File: src/rtl/auction_pkg.sv
// ============================================================================
// auction_pkg : shared FSM state type and tie-break rule for the auction block
// Revision    : 1.0
// ============================================================================
`default_nettype none

package auction_pkg;

    typedef enum logic [1:0] {
        IDLE = 2'd0,
        SCAN = 2'd1,
        DONE = 2'd2
    } state_t;

    // Equal bids keep the earlier (lower) id when set.
    localparam bit LOWEST_ID_WINS = 1'b1;

endpackage

`default_nettype wire

File: src/rtl/auction_bid_table.sv
// ============================================================================
// auction_bid_table : 2**N x W bid storage with valid bits, one write port,
//                     one indexed combinational read port and a clear-all
// Revision          : 1.0
// ============================================================================
`default_nettype none

module auction_bid_table #(
    parameter int N = 2,
    parameter int W = 2
) (
    input  logic         clk,
    input  logic         rst_n,
    input  logic         wr_en,
    input  logic [N-1:0] wr_idx,
    input  logic [W-1:0] wr_data,
    input  logic [N-1:0] rd_idx,
    output logic [W-1:0] rd_data,
    output logic         rd_valid,
    input  logic         clr_all
);

    localparam int DEPTH = 2**N;

    logic [W-1:0] r_value [DEPTH];
    logic         r_valid [DEPTH];

    generate
        for (genvar g = 0; g < DEPTH; g++) begin : g_entry
            always_ff @(posedge clk or negedge rst_n) begin
                if (!rst_n) begin
                    r_value[g] <= '0;
                    r_valid[g] <= 1'b0;
                end else if (clr_all) begin
                    r_valid[g] <= 1'b0;
                end else if (wr_en && (wr_idx == N'(g))) begin
                    r_value[g] <= wr_data;
                    r_valid[g] <= 1'b1;
                end
            end
        end
    endgenerate

    assign rd_data  = r_value[rd_idx];
    assign rd_valid = r_valid[rd_idx];

endmodule

`default_nettype wire

File: src/rtl/auction_ctrl.sv
// ============================================================================
// auction_ctrl : collects bids per bidder id and resolves the highest bid by
//                a sequential one-comparator scan of the bid table
// Revision     : 1.0
// ============================================================================
`default_nettype none

module auction_ctrl
    import auction_pkg::*;
#(
    parameter int N = 2,
    parameter int W = 2
) (
    input  logic         clk,
    input  logic         rst_n,
    input  logic         bid_valid,
    output logic         bid_ready,
    input  logic [N-1:0] bid_id,
    input  logic [W-1:0] bid_value,
    input  logic         start,
    output logic         busy,
    output logic         done,
    output logic [N-1:0] winner,
    output logic [W-1:0] winning_bid,
    output logic         any_bid
);

    // The scan counter runs one past the last entry; that extra cycle hands
    // the completed running maximum over to the result registers.
    localparam logic [N:0] c_scan_end = (N+1)'(2**N);

    state_t       r_state;
    state_t       w_next_state;
    logic [N:0]   r_idx;
    logic [W-1:0] r_max_value;
    logic [N-1:0] r_max_id;
    logic         r_max_found;
    logic [N-1:0] r_winner;
    logic [W-1:0] r_winning_bid;
    logic         r_any_bid;

    logic [W-1:0] w_rd_data;
    logic         w_rd_valid;
    logic         w_bid_accept;
    logic         w_scan_end;
    logic         w_entry_live;
    logic         w_take;

    auction_bid_table #(
        .N (N),
        .W (W)
    ) u_table (
        .clk      (clk),
        .rst_n    (rst_n),
        .wr_en    (w_bid_accept),
        .wr_idx   (bid_id),
        .wr_data  (bid_value),
        .rd_idx   (r_idx[N-1:0]),
        .rd_data  (w_rd_data),
        .rd_valid (w_rd_valid),
        .clr_all  (r_state == DONE)
    );

    assign bid_ready    = (r_state == IDLE);
    assign busy         = (r_state == SCAN);
    assign done         = (r_state == DONE);
    assign w_bid_accept = bid_valid && bid_ready;
    assign w_scan_end   = (r_state == SCAN) && (r_idx == c_scan_end);
    assign w_entry_live = (r_state == SCAN) && !r_idx[N] && w_rd_valid;
    assign w_take       = w_entry_live &&
                          (!r_max_found || (w_rd_data > r_max_value) ||
                           (!LOWEST_ID_WINS && (w_rd_data == r_max_value)));

    assign winner      = r_winner;
    assign winning_bid = r_winning_bid;
    assign any_bid     = r_any_bid;

    always_ff @(posedge clk or negedge rst_n) begin
        if (!rst_n) begin
            r_state <= IDLE;
        end else begin
            r_state <= w_next_state;
        end
    end

    always_comb begin
        w_next_state = r_state;
        case (r_state)
            IDLE:    if (start) w_next_state = SCAN;
            SCAN:    if (w_scan_end) w_next_state = DONE;
            DONE:    w_next_state = IDLE;
            default: w_next_state = IDLE;
        endcase
    end

    always_ff @(posedge clk or negedge rst_n) begin
        if (!rst_n) begin
            r_idx         <= '0;
            r_max_value   <= '0;
            r_max_id      <= '0;
            r_max_found   <= 1'b0;
            r_winner      <= '0;
            r_winning_bid <= '0;
            r_any_bid     <= 1'b0;
        end else begin
            if ((r_state == IDLE) && start) begin
                r_idx       <= '0;
                r_max_value <= '0;
                r_max_id    <= '0;
                r_max_found <= 1'b0;
            end else if (r_state == SCAN) begin
                if (!r_idx[N]) begin
                    r_idx <= r_idx + 1'b1;
                end
                if (w_take) begin
                    r_max_value <= w_rd_data;
                    r_max_id    <= r_idx[N-1:0];
                    r_max_found <= 1'b1;
                end
            end
            if (w_scan_end) begin
                r_winner      <= r_max_id;
                r_winning_bid <= r_max_value;
                r_any_bid     <= r_max_found;
            end
        end
    end

endmodule

`default_nettype wire

File: config.mk
export PLATFORM = asap7
export DESIGN_NAME = auction_ctrl
export DESIGN_NICKNAME = d
export VERILOG_FILES = /design/src/rtl/auction_pkg.sv /design/src/rtl/auction_bid_table.sv /design/src/rtl/auction_ctrl.sv
export SDC_FILE = /design/constraint.sdc
export NUM_CORES = 1
export LEC_CHECK = 0
export BUFFER_PORTS_ARGS = -buffer_cell BUFx2_ASAP7_75t_R
export CAP_MARGIN = 20
export CORE_UTILIZATION = 58
export CORNER = BC
export CTS_CLUSTER_DIAMETER = 50
export DETAILED_ROUTE_END_ITERATION = 7
export HOLD_SLACK_MARGIN = 5.0
export PLACE_DENSITY = 0.8
export SLEW_MARGIN = 10
export SYNTH_ARGS = -nofsm -noshare
export SYNTH_HDL_FRONTEND = slang
export SYNTH_SLANG_ARGS = --single-unit
File: constraint.sdc
# times in ps, capacitances in fF
create_clock -name clk -period 335 [get_ports clk]
set_clock_uncertainty 20 [all_clocks]
set_input_delay 0 -clock clk [delete_from_list [all_inputs] [get_ports clk]]
set_output_delay 0 -clock clk [all_outputs]
set_load 10 [all_outputs]
=== After elaboration in Yosys (flattened, before gate mapping) ===
Index checks and enable logic that the tools add are counted.

* Memories: 0
* Output and inout bits: 8
* Latch bits: 0
* Memory bits (writable): 0
* Flip-flop bits (word level): 27
* Memory bits (read-only): 0

* Bitwise gates (word level): 2
* Reductions and logical operators: 28
* $mul: 0
* Shift operators: 0
* Equal/unequal tests: 9
* $add $sub $neg: 1
* Divide/modulo/power cells: 0
* Multiplexer cells: 29
* $lt $le $gt $ge: 2

{| class="wikitable"
|+ Operator list
! operator !! number
|-
| 2-bit 2-to-1 mux || 10
|-
| 2-bit AND reduction || 7
|-
| 1-bit 2-to-1 mux || 13
|-
| 2-bit nonzero test || 6
|-
| 1-bit logical AND || 10
|-
| 3-bit 2-to-1 mux || 3
|-
| 2-bit equality test, second input constant || 3
|-
| 2-bit by 1-bit inequality test with 1-bit output, second input constant || 3
|-
| 2-bit binary-select mux with 2-bit select || 1
|-
| 2-bit by 1-bit equality test with 1-bit output, second input constant || 2
|-
| 2-bit zero test || 2
|-
| 2-bit one-hot mux with 2 select lines || 1
|-
| 3-bit by 1-bit adder with 3-bit output, second input constant || 1
|-
| 3-bit equality test, second input constant || 1
|-
| 3-bit >= comparator, second input constant || 1
|-
| 2-bit NOT with 3-bit output || 1
|-
| 1-bit binary-select mux with 2-bit select || 1
|-
| 2-bit > comparator || 1
|-
| 1-bit zero test || 2
|-
| 1-bit logical OR || 1
|-
| 1-bit NOT || 1
|}

=== Depth between registers and ports, before layout ===
Gate-level depths: netlist of run 1.

* Depth in word-level cells: 10
* Gate-level depth with buffers: 9
* Gate-level depth less buffers: 6

=== Modules after synthesis ===
A second synthesis of run 1 with hierarchy kept.

* Cell total of the unflattened synthesis: 149
* Area total of the unflattened synthesis: 21.331 µm²

{| class="wikitable"
|+ Modules (own cells, without submodules)
! module !! area an instance (µm²) !! times used !! cells an instance
|-
| auction_ctrl || 11.022 || 1 || 74
|-
| auction_bid_table || 10.308 || 1 || 75
|}

=== Least setup slack after synthesis of run 1 ===
Ideal clock, no wire load.

* Path type: register -> register
* From: register r_state[0]
* To: register r_max_id[0]
* Data arrival time: 195.6 ps
* Stages on the path, launching flop included: 8
* Slack: 104.3 ps
* Setup time: 15.1 ps
* Buffers on the path: 1
* Data required time: 299.9 ps
* Period minus slack after synthesis: 230.7 ps
* Cell sequence: DFFASRHQNx1 > INVx1 > AND2x2 > OA211x2 > OA211x2 > BUFx6f > OR3x1 > OAI21x1

* Word-level cells in the longest chain between the ends: 6

{| class="wikitable"
|+ RTL lines
! item !! line !! source
|-
| start, declared || auction_ctrl.sv:32 || <nowiki>state_t r_state;</nowiki>
|-
| start signal, assigned || auction_ctrl.sv:82 || <nowiki>r_state <= w_next_state;</nowiki>
|-
| 2-bit by 1-bit equality test with 1-bit output * || n/a ||
|-
| net busy || auction_ctrl.sv:21 || <nowiki>output logic busy,</nowiki>
|-
| 1-bit logical AND (2 in series) || auction_ctrl.sv:69 || <nowiki>assign w_entry_live = (r_state == SCAN) && !r_idx[N] && w_rd_valid;</nowiki>
|-
| 1-bit logical AND || auction_ctrl.sv:70 || <nowiki>assign w_take = w_entry_live &&</nowiki>
|-
| 2-bit nonzero test (no source line) || n/a ||
|-
| 2-bit AND reduction (no source line) * || n/a ||
|-
| end signal, assigned || auction_ctrl.sv:117 || <nowiki>r_max_id <= r_idx[N-1:0];</nowiki>
|-
| end, declared || auction_ctrl.sv:36 || <nowiki>logic [N-1:0] r_max_id;</nowiki>
|}

The timed path passes the listed nets; every way through them passes the cells marked *.
A chain may end at the register's enable or synchronous reset.

=== Worst setup path after layout of run 1 ===
* From: register r_idx[0]
* To: register r_max_id[1]

* Word-level cells in the longest chain between the ends: 9

{| class="wikitable"
|+ RTL lines
! item !! line !! source
|-
| start, declared || auction_ctrl.sv:34 || <nowiki>logic [N:0] r_idx;</nowiki>
|-
| start signal, assigned || auction_ctrl.sv:113 || <nowiki>r_idx <= r_idx + 1'b1;</nowiki>
|-
| 2-bit NOT with 3-bit output (implied by the code) * || auction_bid_table.sv:44, auction_bid_table.sv:45 ||
|-
| 2-bit binary-select mux with 2-bit select || auction_bid_table.sv:44 || <nowiki>assign rd_data = r_value[rd_idx];</nowiki>
|-
| 2-bit 2-to-1 mux (implied by the code) (2 in series) || auction_bid_table.sv:44 ||
|-
| 2-bit > comparator || auction_ctrl.sv:71 || <nowiki>(!r_max_found || (w_rd_data > r_max_value) ||</nowiki>
|-
| 1-bit logical OR || auction_ctrl.sv:71 ||
|-
| 1-bit logical AND * || auction_ctrl.sv:70 ||
|-
| 2-bit nonzero test (no source line) * || n/a ||
|-
| 2-bit AND reduction (no source line) * || n/a ||
|}

Mark *: on every way between the ends. The rest lies on a longest branch, timed or not. The select of a mux whose other input is x is not followed.

==> results of run 1 <==
[power by group]
group / total (W) / switching [W] / internal (W)
combinational: 0.000376 / 0.000195 / 0.000181
sequential: 0.000270 / 0.0000631 / 0.000206
clock: 0.0000512 / 0.0000351 / 0.0000161
[cells in the mapped netlist]
cell         instances
OA21x2               8
INVx2                1
NOR3x1               2
OR3x1                5
OAI21x1              4
AND3x1               5
AO21x1              10
XNOR2x2              2
OA211x2              6
AND4x1               1
AOI21x1              5
INVx1               19
OR2x2                1
AO221x1              1
NAND2x1             11
BUFx2                2
BUFx6f               3
OR4x1                2
TIEHIx1              1
BUFx12f              1
AND2x2               9
DFFASRHQNx1         27
OA22x2               1
NOR2x1               8
[flip-flops by register name, indices dropped and copies added (netlist names)]
register         flops
u_table.r_value      8
u_table.r_valid      4
r_idx                3
r_max_id             2
r_max_value          2
r_state              2
winner               2
winning_bid          2
any_bid              1
r_max_found          1
[worst paths after layout]
check | endpoint | slack [ps] | cells past startpoint
min in group clk | r_idx[2] | 8 | 5
hold reg to reg | u_table.r_valid[0] | 19 | 1
max in group asynchronous | u_table.r_value[5] | 266 | 6
hold / removal | r_state[1] | 7 | 6
setup reg to reg | r_max_id[1] | 77 | 5
setup / recovery | r_max_id[1] | 77 | 5
[cell type report]
class / count / area [um^2]
clock buffer: 4 / 0.292
fill: 181 / 7.44
sequential: 27 / 10.2
tie: 27 / 1.18
multi-input combinational: 81 / 8.09
tap: 42 / 1.22
inverter: 20 / 0.889
timing repair buffer: 51 / 3.72
[worst reg2reg max path: cells and delay by family, from the launching register on]
| kind | cells | stage delay [ps] |
|---|---|---|
| compound gates | 3 | 88 |
| flops | 1 | 84 |
| simple gates | 2 | 52 |
[layer usage]
metal / vias up / global-route usage / routed length (um)
M2: 779 / 0.151 / 121
M4: 17 / 0.0188 / 21
M3: 66 / 0.182 / 202
M1: 562 / - / -
M6: 0 / 0 / 0
M7: - / 0 / 0
M5: 0 / 0.0274 / 12
[through the flow]
step / area (um^2) / worst slack (ps) / total power [W]
floorplan: 21.2 / 104 / 0.000609
global placement: 22.7 / 86.0 / 0.000618
detailed placement: 22.7 / 84.0 / 0.000622
finish: 25.6 / 77.3 / 0.000696
global route: 25.6 / 71.9 / 0.000719
CTS: 25.6 / 79.2 / 0.000694
[logic make-up (layout without fill, tap and decap cells)]
kind of cell	Yosys count	after routing	synth area share
xor gates and xnor gates	2	2	0.0160
other	1	27	0.00218
DFF	27	27	0.509
buffers and inverters	26	75	0.0863
and+or+nand+nor	44	44	0.201
AOI/OAI and AO/OA	35	35	0.186
[placed cells by master, fill, tap and decap left out]
master / instances
INVx1: 19
AO221x1: 1
AND3x1: 5
AOI21x1: 5
XNOR2x2: 2
DFFASRHQNx1: 27
AO21x1: 10
AND2x2: 9
INVx2: 1
OR4x1: 2
OA21x2: 8
OA22x2: 1
NOR3x1: 2
AND4x1: 1
OR2x2: 1
TIEHIx1: 27
NOR2x1: 8
BUFx2: 55
OAI21x1: 4
OR3x1: 5
OA211x2: 6
NAND2x1: 11
[timing repair]
item	in CTS	in global routing
hold buffers	36	0
endpoints found under the hold margin	46	0
setup buffers	0	0
setup endpoints to repair	0	0
==> run metrics, run 1 <==
Post-CTS Resized 0; Worst Setup SP r_idx[0]; vias per std cell 5.65; Core Region 33.1 um^2; most used cell along the critical path OA211x2; clock buffer depth 2; CP Data Arrival Time 261 ps; Sink Count 27; Critical Path RT 338 ps; status complete, no violations; gr ovfl total 0; Slew Limit Fails 0; Finished Layout Cells 252; Final Util 0.775; fmax 3.88 GHz; # nets final 219; fin crit period 258 ps; reg2reg start r_idx[0]; largest net degree at the start of global routing 28; P&R area growth vs syn 27.5%; I/O pin total 16; Placed Cells 212; clock latency at the later pin of the worst-skew pair 38 ps; Crit. End Element flop; Die W 7.89 um; hold crit path type primary input to async pin; crit-path cells OA211x2, OR4x1, OA211x2, OR3x1, OAI21x1; Pre-Repair DR Iteration Count 3; # rows 21; Synth top area share 0.509; htree depth 1; Setup violations, final 0; pwr dens 27,200 nW/um^2; clk root buf BUFx2; CP Buf/Inv Count 0; top post-synthesis cells by area DFFASRHQNx1 51%, NAND2x1 4.8%, AO21x1 4.4%; library cells used by synthesis 24; gpl congestion 0.477; setup TNS 0 ps; Post-route DRC 0; CTS tree built; Hold WS 7.28 ps; leak pwr 11.9 nW; total track usage 0.0782; area leader, netlist DFFASRHQNx1; synth warn 1; Slowest cell on crit path DFFASRHQNx1; Tcrit/Tclk final 0.769; vias in the first global route 1,378; die area 62.2 um^2; unrepaired setup endpoints after global routing false; synthesized cell area 20.1 um^2; Starting Density 0.608; proportion of layout cells with a drive suffix above 1 0.395; hpwl dp 229 um; Avg Inst Size Synth 0.149 um^2; Peak VDD IR 16,000 uV; crit-path max FO 16; WS Path Type flop to flop; cell family with most CP delay compound AO/OA/AOI/OAI gates; max incr delay on CP 84 ps; worst slew margin relative to its limit 0.702; drt wl/cell 1.42 um; post-synthesis register bit count 27; clock-pin slew on the worst setup and hold paths 33 ps; antenna violation net count after detailed routing 0; crit path launch type flop; final wirelength 359 um; sequential cell area fraction in the yosys report 0.509; Max-cap violations 0; post-synthesis instance total 135; Worst-Margin Slew 95.4 ps; # diodes 0; Die Ht 7.89 um; Port Buffers 15; endpoints failing hold 0; via count 1,424; CTS buffer count 3; global-route wire length before repair 596 um; initial detailed-routing violation count 39
No activity file was read; power rests on OpenSTA's default activity.
==> inputs of run 2 (changes only) <==
--- a/config.mk
+++ b/config.mk
@@ -7,12 +7,12 @@
 export LEC_CHECK = 0
 export BUFFER_PORTS_ARGS = -buffer_cell BUFx2_ASAP7_75t_R
 export CAP_MARGIN = 20
-export CORE_UTILIZATION = 58
+export CORE_UTILIZATION = 52
 export CORNER = BC
 export CTS_CLUSTER_DIAMETER = 50
 export DETAILED_ROUTE_END_ITERATION = 7
 export HOLD_SLACK_MARGIN = 5.0
-export PLACE_DENSITY = 0.8
+export PLACE_DENSITY = 0.76
 export SLEW_MARGIN = 10
 export SYNTH_ARGS = -nofsm -noshare
 export SYNTH_HDL_FRONTEND = slang
==> constraint.sdc (replaced) <==
# times in ps, capacitances in fF
create_clock -name clk -period 210 [get_ports clk]
set_clock_uncertainty 20 [all_clocks]
set_input_delay 0 -clock clk [delete_from_list [all_inputs] [get_ports clk]]
set_output_delay 0 -clock clk [all_outputs]
set_load 10 [all_outputs]
==> run 2 against run 1 <==
The run now ends with negative setup slack unresolved. Fmax rose by 15%. Utilization shrank 2.7 points. Critical path type unchanged. Worst setup slack lost 92 ps. Non-clock buffer count rose by 16. Largest power group unchanged.
==> run metrics, run 2 (same netlist as run 1, synthesis figures left out) <==
Worst Setup SP r_idx[0] (unchanged); unrepaired setup endpoints after global routing true (was false); Peak VDD IR 10,600 uV (was 16,000 uV); CP Buf/Inv Count 1 (was 0); drt wl/cell 1.35 um (was 1.42 um); WS Path Type flop to flop (unchanged); worst slew margin relative to its limit 0.739 (was 0.702); clock latency at the later pin of the worst-skew pair 38 ps (about the same); fin crit period 225 ps (was 258 ps); leak pwr 13.6 nW (was 11.9 nW); final wirelength 364 um (was 359 um); status finished, violations left (was complete, no violations); pwr dens 43,900 nW/um^2 (was 27,200 nW/um^2); register area 10.2 um^2 (unchanged); multi-input logic area 8.24 um^2 (was 8.09 um^2); violated checks negative setup slack; fillers 189 (was 181); reg2reg start r_idx[0] (unchanged); Slew Limit Fails 0 (unchanged); Core Region 36.6 um^2 (was 33.1 um^2); endpoints failing hold 0 (unchanged); placed instance area 23.7 um^2 (was 22.7 um^2); P&R area growth vs syn 36.0% (was 27.5%); via count 1,492 (was 1,424); most used cell along the critical path OA211x2 (unchanged); CTS tree built (unchanged); CTS buffer count 3 (unchanged); clk root buf BUFx2 (unchanged); Die Ht 8.22 um (was 7.89 um); crit path launch type flop (unchanged); most frequent cells in the layout 55 x BUFx2, 27 x DFFASRHQNx1, 27 x TIEHIx1 (unchanged); # nets final 235 (was 219); gpl congestion 0.483 (was 0.477); vias in the first global route 1,396 (was 1,378); # diodes 0 (unchanged); initial detailed-routing violation count 57 (was 39); htree depth 1 (unchanged); Sink Count 27 (unchanged); vias per std cell 5.53 (was 5.65); proportion of layout cells with a drive suffix above 1 0.451 (was 0.395); gr ovfl total 0 (unchanged); total track usage 0.0725 (was 0.0782); Slowest cell on crit path DFFASRHQNx1 (unchanged); Port Buffers 15 (unchanged); I/O pin total 16 (unchanged); cell family with most CP delay compound AO/OA/AOI/OAI gates (unchanged); # rows 22 (was 21); crit-path cells BUFx6f, NAND2x1, OA211x2, OR4x1, OA211x2, OR3x1, OAI21x1 (was OA211x2, OR4x1, OA211x2, OR3x1, OAI21x1); Place WS -13.3 ps (was 84.0 ps); Final WS setup -15.0 ps (was 77.3 ps); global-route wire length before repair 626 um (was 596 um); hpwl dp 250 um (was 229 um); crit-path max FO 10 (was 16); Crit. End Element flop (unchanged); Starting Density 0.550 (was 0.608); commonest non-fill, non-tap cell in the layout BUFx2 (unchanged); Worst-Margin Slew 83.4 ps (was 95.4 ps); max incr delay on CP 47 ps (was 84 ps); fmax 4.45 GHz (was 3.88 GHz); largest net degree at the start of global routing 28 (unchanged); CP Data Arrival Time 232 ps (was 261 ps); Tcrit/Tclk final 1.07 (was 0.769); max FFs per register 8 (unchanged); final instance area 27.4 um^2 (was 25.6 um^2); clock buffer depth 2 (unchanged); Critical Path RT 217 ps (was 338 ps); Post-route DRC 0 (unchanged); hold crit path type primary input to async pin (unchanged); Pre-Repair DR Iteration Count 3 (unchanged); clock-pin slew on the worst setup and hold paths 32 ps (was 33 ps); Die W 8.22 um (was 7.89 um); Most flops, register u_table.r_value (unchanged); Max-cap violations 0 (unchanged); Setup violations, final 5 (was 0); die area 67.5 um^2 (was 62.2 um^2); antenna violation net count after detailed routing 0 (unchanged); biggest regs u_table.r_value: 8 flops, u_table.r_valid: 4 flops, r_idx: 3 flops (unchanged)
[run 2: cell type report]
class | count | area share
clock buffer | 4 | 0.0107
inverter | 20 | 0.0325
multi-input combinational | 81 | 0.301
sequential | 27 | 0.374
tap | 44 | 0.0469
tie | 27 | 0.0432
timing repair buffer | 67 | 0.191
[run 2: metal layers]
metal	global-route usage	vias up	wire (um)
M1	-	594	-
M2	0.146	826	132
M3	0.161	62	194
M4	0.0197	10	27
M5	0.0271	0	10
M6	0	0	0
M7	0	-	0
[run 2: power breakdown]
group | total (W) | leakage (nW) | switching [W] | internal (W)
Combinational | 0.000717 | 10.3 | 0.000360 | 0.000357
Sequential | 0.000402 | 3.16 | 0.0000729 | 0.000329
Clock | 0.0000823 | 0.174 | 0.0000566 | 0.0000257
[run 2: worst min-delay path, stage by stage]
cell and delay, ps:
BUFx2 10, BUFx2 12, BUFx2 12, BUFx2 11, BUFx2 11, BUFx2 40
[run 2: through the flow]
stage / power [W] / instances / setup TNS [ps] / util / hold slack (ps)
5_1_grt: 0.00124 / 270 / -87.3 / 0.748 / 8.74
3_3_place_gp: 0.00104 / 223 / -25.0 / 0.648 / -4.35
2_1_floorplan: 0.000976 / 161 / -47.6 / - / -36.9
6_report: 0.00120 / 270 / -61.4 / 0.748 / 7.15
4_1_cts: 0.00118 / 266 / -55.8 / 0.736 / 7.57
3_5_place_dp: 0.00105 / 223 / -41.6 / 0.648 / -4.03
[run 2: final timing paths]
kind | endpoint | slack (ps) | cells after the start
worst max-delay path | r_max_id[0] | -15 | 7
worst min-delay path | winner[1] | 7 | 6
worst max register to register | r_max_id[0] | -15 | 7
worst min register to register | u_table.r_valid[0] | 19 | 1
max in group asynchronous | u_table.r_value[5] | 141 | 6
min in group clk | r_idx[2] | 8 | 5
[run 2: what timing repair did]
action,4_1_cts,5_1_grt
hold buffers,36,0
cloned,0,0
setup buffers,3,4
pin swaps,1,1
hold endpoints to repair,46,0
resized for setup,0,3
setup endpoints to repair,5,9
==> inputs of run 3 (changes only) <==
--- a/config.mk
+++ b/config.mk
@@ -7,13 +7,15 @@
 export LEC_CHECK = 0
 export BUFFER_PORTS_ARGS = -buffer_cell BUFx2_ASAP7_75t_R
 export CAP_MARGIN = 20
-export CORE_UTILIZATION = 52
+export CORE_UTILIZATION = 53
 export CORNER = BC
 export CTS_CLUSTER_DIAMETER = 50
 export DETAILED_ROUTE_END_ITERATION = 7
 export HOLD_SLACK_MARGIN = 5.0
-export PLACE_DENSITY = 0.76
+export PLACE_DENSITY = 0.75
 export SLEW_MARGIN = 10
 export SYNTH_ARGS = -nofsm -noshare
 export SYNTH_HDL_FRONTEND = slang
+export SYNTH_HIERARCHICAL = 1
+export SYNTH_MINIMUM_KEEP_SIZE = 0
 export SYNTH_SLANG_ARGS = --single-unit
==> run 3 against run 2 <==
The run still ends with negative setup slack unresolved. Worst setup slack about the same. Utilization down 5.2 points. Non-clock buffer count down 21. Sequential power down 1%. Via count up 6.7%. Combinational power down 7.3%. Largest power group unchanged. Highest routed layer unchanged.
==> run metrics, run 3 <==
status finished, violations left (unchanged); violated checks negative setup slack (unchanged); # rows 23 (was 22); global-route wire length before repair 638 um (was 626 um); post-layout power 0.00117 W (was 0.00120 W); fmax 4.45 GHz (about the same); commonest non-fill, non-tap cell in the layout BUFx2 (unchanged); most frequent cell after synthesis DFFASRHQNx1 (unchanged); endpoints failing hold 0 (unchanged); crit-path cells INVx1, OA211x2, AO21x2, AO21x1, AO21x2, NAND2x2, AO21x1 (was BUFx6f, NAND2x1, OA211x2, OR4x1, OA211x2, OR3x1, OAI21x1); multi-input logic area 8.88 um^2 (was 8.24 um^2); leak pwr 13.2 nW (was 13.6 nW); Max-cap violations 0 (unchanged); CTS tree built (unchanged); Post-synth ARST share 1.00 (unchanged); drt wl/cell 1.44 um (was 1.35 um); biggest regs u_table/r_value: 8 flops, u_table/r_valid: 4 flops, r_idx: 3 flops (was u_table.r_value: 8 flops, u_table.r_valid: 4 flops, r_idx: 3 flops); Most flops, register u_table/r_value (was u_table.r_value); Place WS -9.71 ps (was -13.3 ps); initial detailed-routing violation count 16 (was 57); unrepaired setup endpoints after global routing true (unchanged); WS Path Type flop to flop (unchanged); gpl congestion 0.502 (was 0.483); M3 wire len 221 um (was 194 um); Sink Count 27 (unchanged); total track usage 0.0714 (was 0.0725); die area 69.6 um^2 (was 67.5 um^2); Port Buffers 15 (unchanged); pwr dens 43,300 nW/um^2 (was 43,900 nW/um^2); fin crit period 225 ps (about the same); # nets final 228 (was 235); sequential cell area fraction in the yosys report 0.480 (was 0.509); Pre-Repair DR Iteration Count 2 (was 3); library cells used by synthesis 25 (was 24); Worst-Margin Slew 84.7 ps (was 83.4 ps); htree depth 1 (unchanged); Slowest cell on crit path DFFASRHQNx1 (unchanged); clock latency at the later pin of the worst-skew pair 37 ps (was 38 ps); WHS Path Cells 5; hold crit path type primary input to flop (was primary input to async pin); Synth top area share 0.480 (was 0.509); worst r2r path cells 7 (unchanged); Starting Density 0.548 (was 0.550); Crit. End Element flop (unchanged); register area 10.2 um^2 (unchanged); top cells by count, synth 27 x DFFASRHQNx1, 20 x INVx1, 13 x AO21x1, 11 x OA21x2, 10 x AND3x1 (was 27 x DFFASRHQNx1, 19 x INVx1, 11 x NAND2x1, 10 x AO21x1, 9 x AND2x2); synth warn 33 (was 1); clock-pin slew on the worst setup and hold paths 32 ps (about the same); vias in the first global route 1,498 (was 1,396); proportion of layout cells with a drive suffix above 1 0.402 (was 0.451); Die W 8.34 um (was 8.22 um); CP Data Arrival Time 229 ps (was 232 ps); top post-synthesis cells by area DFFASRHQNx1 48%, AO21x1 5.3%, OA21x2 5.3% (was DFFASRHQNx1 51%, NAND2x1 4.8%, AO21x1 4.4%); crit-path max FO 6 (was 10); P&R area growth vs syn 26.9% (was 36.0%); max incr delay on CP 53 ps (was 47 ps); area leader, netlist DFFASRHQNx1 (unchanged); Synth Flop Type DFFASRHQNx1 (unchanged); largest net degree at the start of global routing 28 (unchanged); vias per std cell 6.01 (was 5.53); Avg Inst Size Synth 0.143 um^2 (was 0.149 um^2); Routed M2 length 120 um (was 132 um); # diodes 0 (unchanged); max FFs per register 8 (unchanged); synthesized cell area 21.3 um^2 (was 20.1 um^2); Critical Path RT 214 ps (was 217 ps); Tcrit/Tclk final 1.07 (about the same); most frequent cells in the layout 43 x BUFx2, 27 x DFFASRHQNx1, 27 x TIEHIx1 (was 55 x BUFx2, 27 x DFFASRHQNx1, 27 x TIEHIx1); Die Ht 8.34 um (was 8.22 um); via count 1,592 (was 1,492); Final WS setup -14.9 ps (was -15.0 ps); crit path launch type flop (unchanged); gr ovfl total 0 (unchanged); worst slew margin relative to its limit 0.735 (was 0.739); clk root buf BUFx2 (unchanged); Setup violations, final 9 (was 5); clock buffer depth 2 (unchanged); Post-route DRC 0 (unchanged); fillers 203 (was 189); antenna violation net count after detailed routing 0 (unchanged); post-synthesis register bit count 27 (unchanged); Core Region 38.9 um^2 (was 36.6 um^2); Slew Limit Fails 0 (unchanged); CTS buffer count 3 (unchanged); final wirelength 381 um (was 364 um); WL M4 31 um (was 27 um); I/O pin total 16 (unchanged); Peak VDD IR 12,700 uV (was 10,600 uV); hpwl dp 287 um (was 250 um); post-synthesis instance total 149 (was 135)
==> run 3: changes by cell type after synthesis, moves of 4 or more <==
cell	previous run	this run
AND2x4	0	4
NAND2x1	11	5
AND2x2	9	4
AND3x1	5	10
OR5x1	0	7
OAI21x1	4	0
==> run 3: worst max-delay path: cells and delay by family (launching register included) <==
family,cells,cell delay [ps]
AO/OA/AOI/OAI,5,102
flip-flops,1,53
buffers and inverters,1,21
AND/OR/NAND/NOR,1,14
==> run 3: stage by stage <==
step,util,std cells,area (um^2),setup TNS (ps),hold WS (ps)
floorplan,-,174,22.5,-53.6,-36.9
global placement,0.633,234,24.6,-28.4,-4.61
detailed placement,0.633,234,24.6,-37.4,-4.97
CTS,0.694,264,27.0,-45.7,6.84
global route,0.696,265,27.1,-128,5.75
finish,0.696,265,27.1,-81.6,7.32
==> run 3: worst paths after layout <==
check | start | end | slack (ps)
max in group asynchronous | rst_n | u_table/r_valid[1] | 141
worst min-delay path | bid_id[1] | u_table/r_value[4] | 7
worst max-delay path | r_idx[1] | r_max_value[0] | -15
worst max register to register | r_idx[1] | r_max_value[0] | -15
worst min register to register | r_max_id[0] | winner[0] | 21
min in group asynchronous | rst_n | r_state[1] | 9
==> run 3: cell families after synthesis <==
family | count (synthesis) | synth area share
xor gates and xnor gates | 1 | 0.00752
other | 2 | 0.00410
AOI/OAI and AO/OA | 37 | 0.180
and+or+nand+nor | 48 | 0.224
DFF | 27 | 0.480
buffers and inverters | 34 | 0.104
==> run 3: timing repair <==
item | in CTS | in global routing
endpoints found under the setup margin | 4 | 7
gates cloned | 0 | 1
gates resized for setup | 1 | 1
hold endpoints to repair | 48 | 0
setup buffers | 1 | 0
pin swaps | 0 | 0
hold buffers | 25 | 0
==> run 3: layout make-up <==
cell class                      instances  share of cell area
Tie cell                               27              0.0436
Clock buffer                            4              0.0167
Inverter                               28              0.0528
Timing Repair inverter                  1             0.00162
Multi-Input combinational cell         86               0.328
Sequential cell                        27               0.378
Timing Repair Buffer                   46               0.129
Tap cell                               46              0.0496
==> run 3: power breakdown <==
part,switching (W),internal (W)
clock,0.0000565,0.0000521
combinational,0.000351,0.000313
sequential,0.0000736,0.000324
total,0.000481,0.000689
==> run 3: metal layers <==
layer / part of all wire / global-route usage
M7: 0 / 0
M5: 0.018 / 0.0191
M3: 0.58 / 0.175
M4: 0.081 / 0.0181
M2: 0.31 / 0.131
M6: 0 / 0
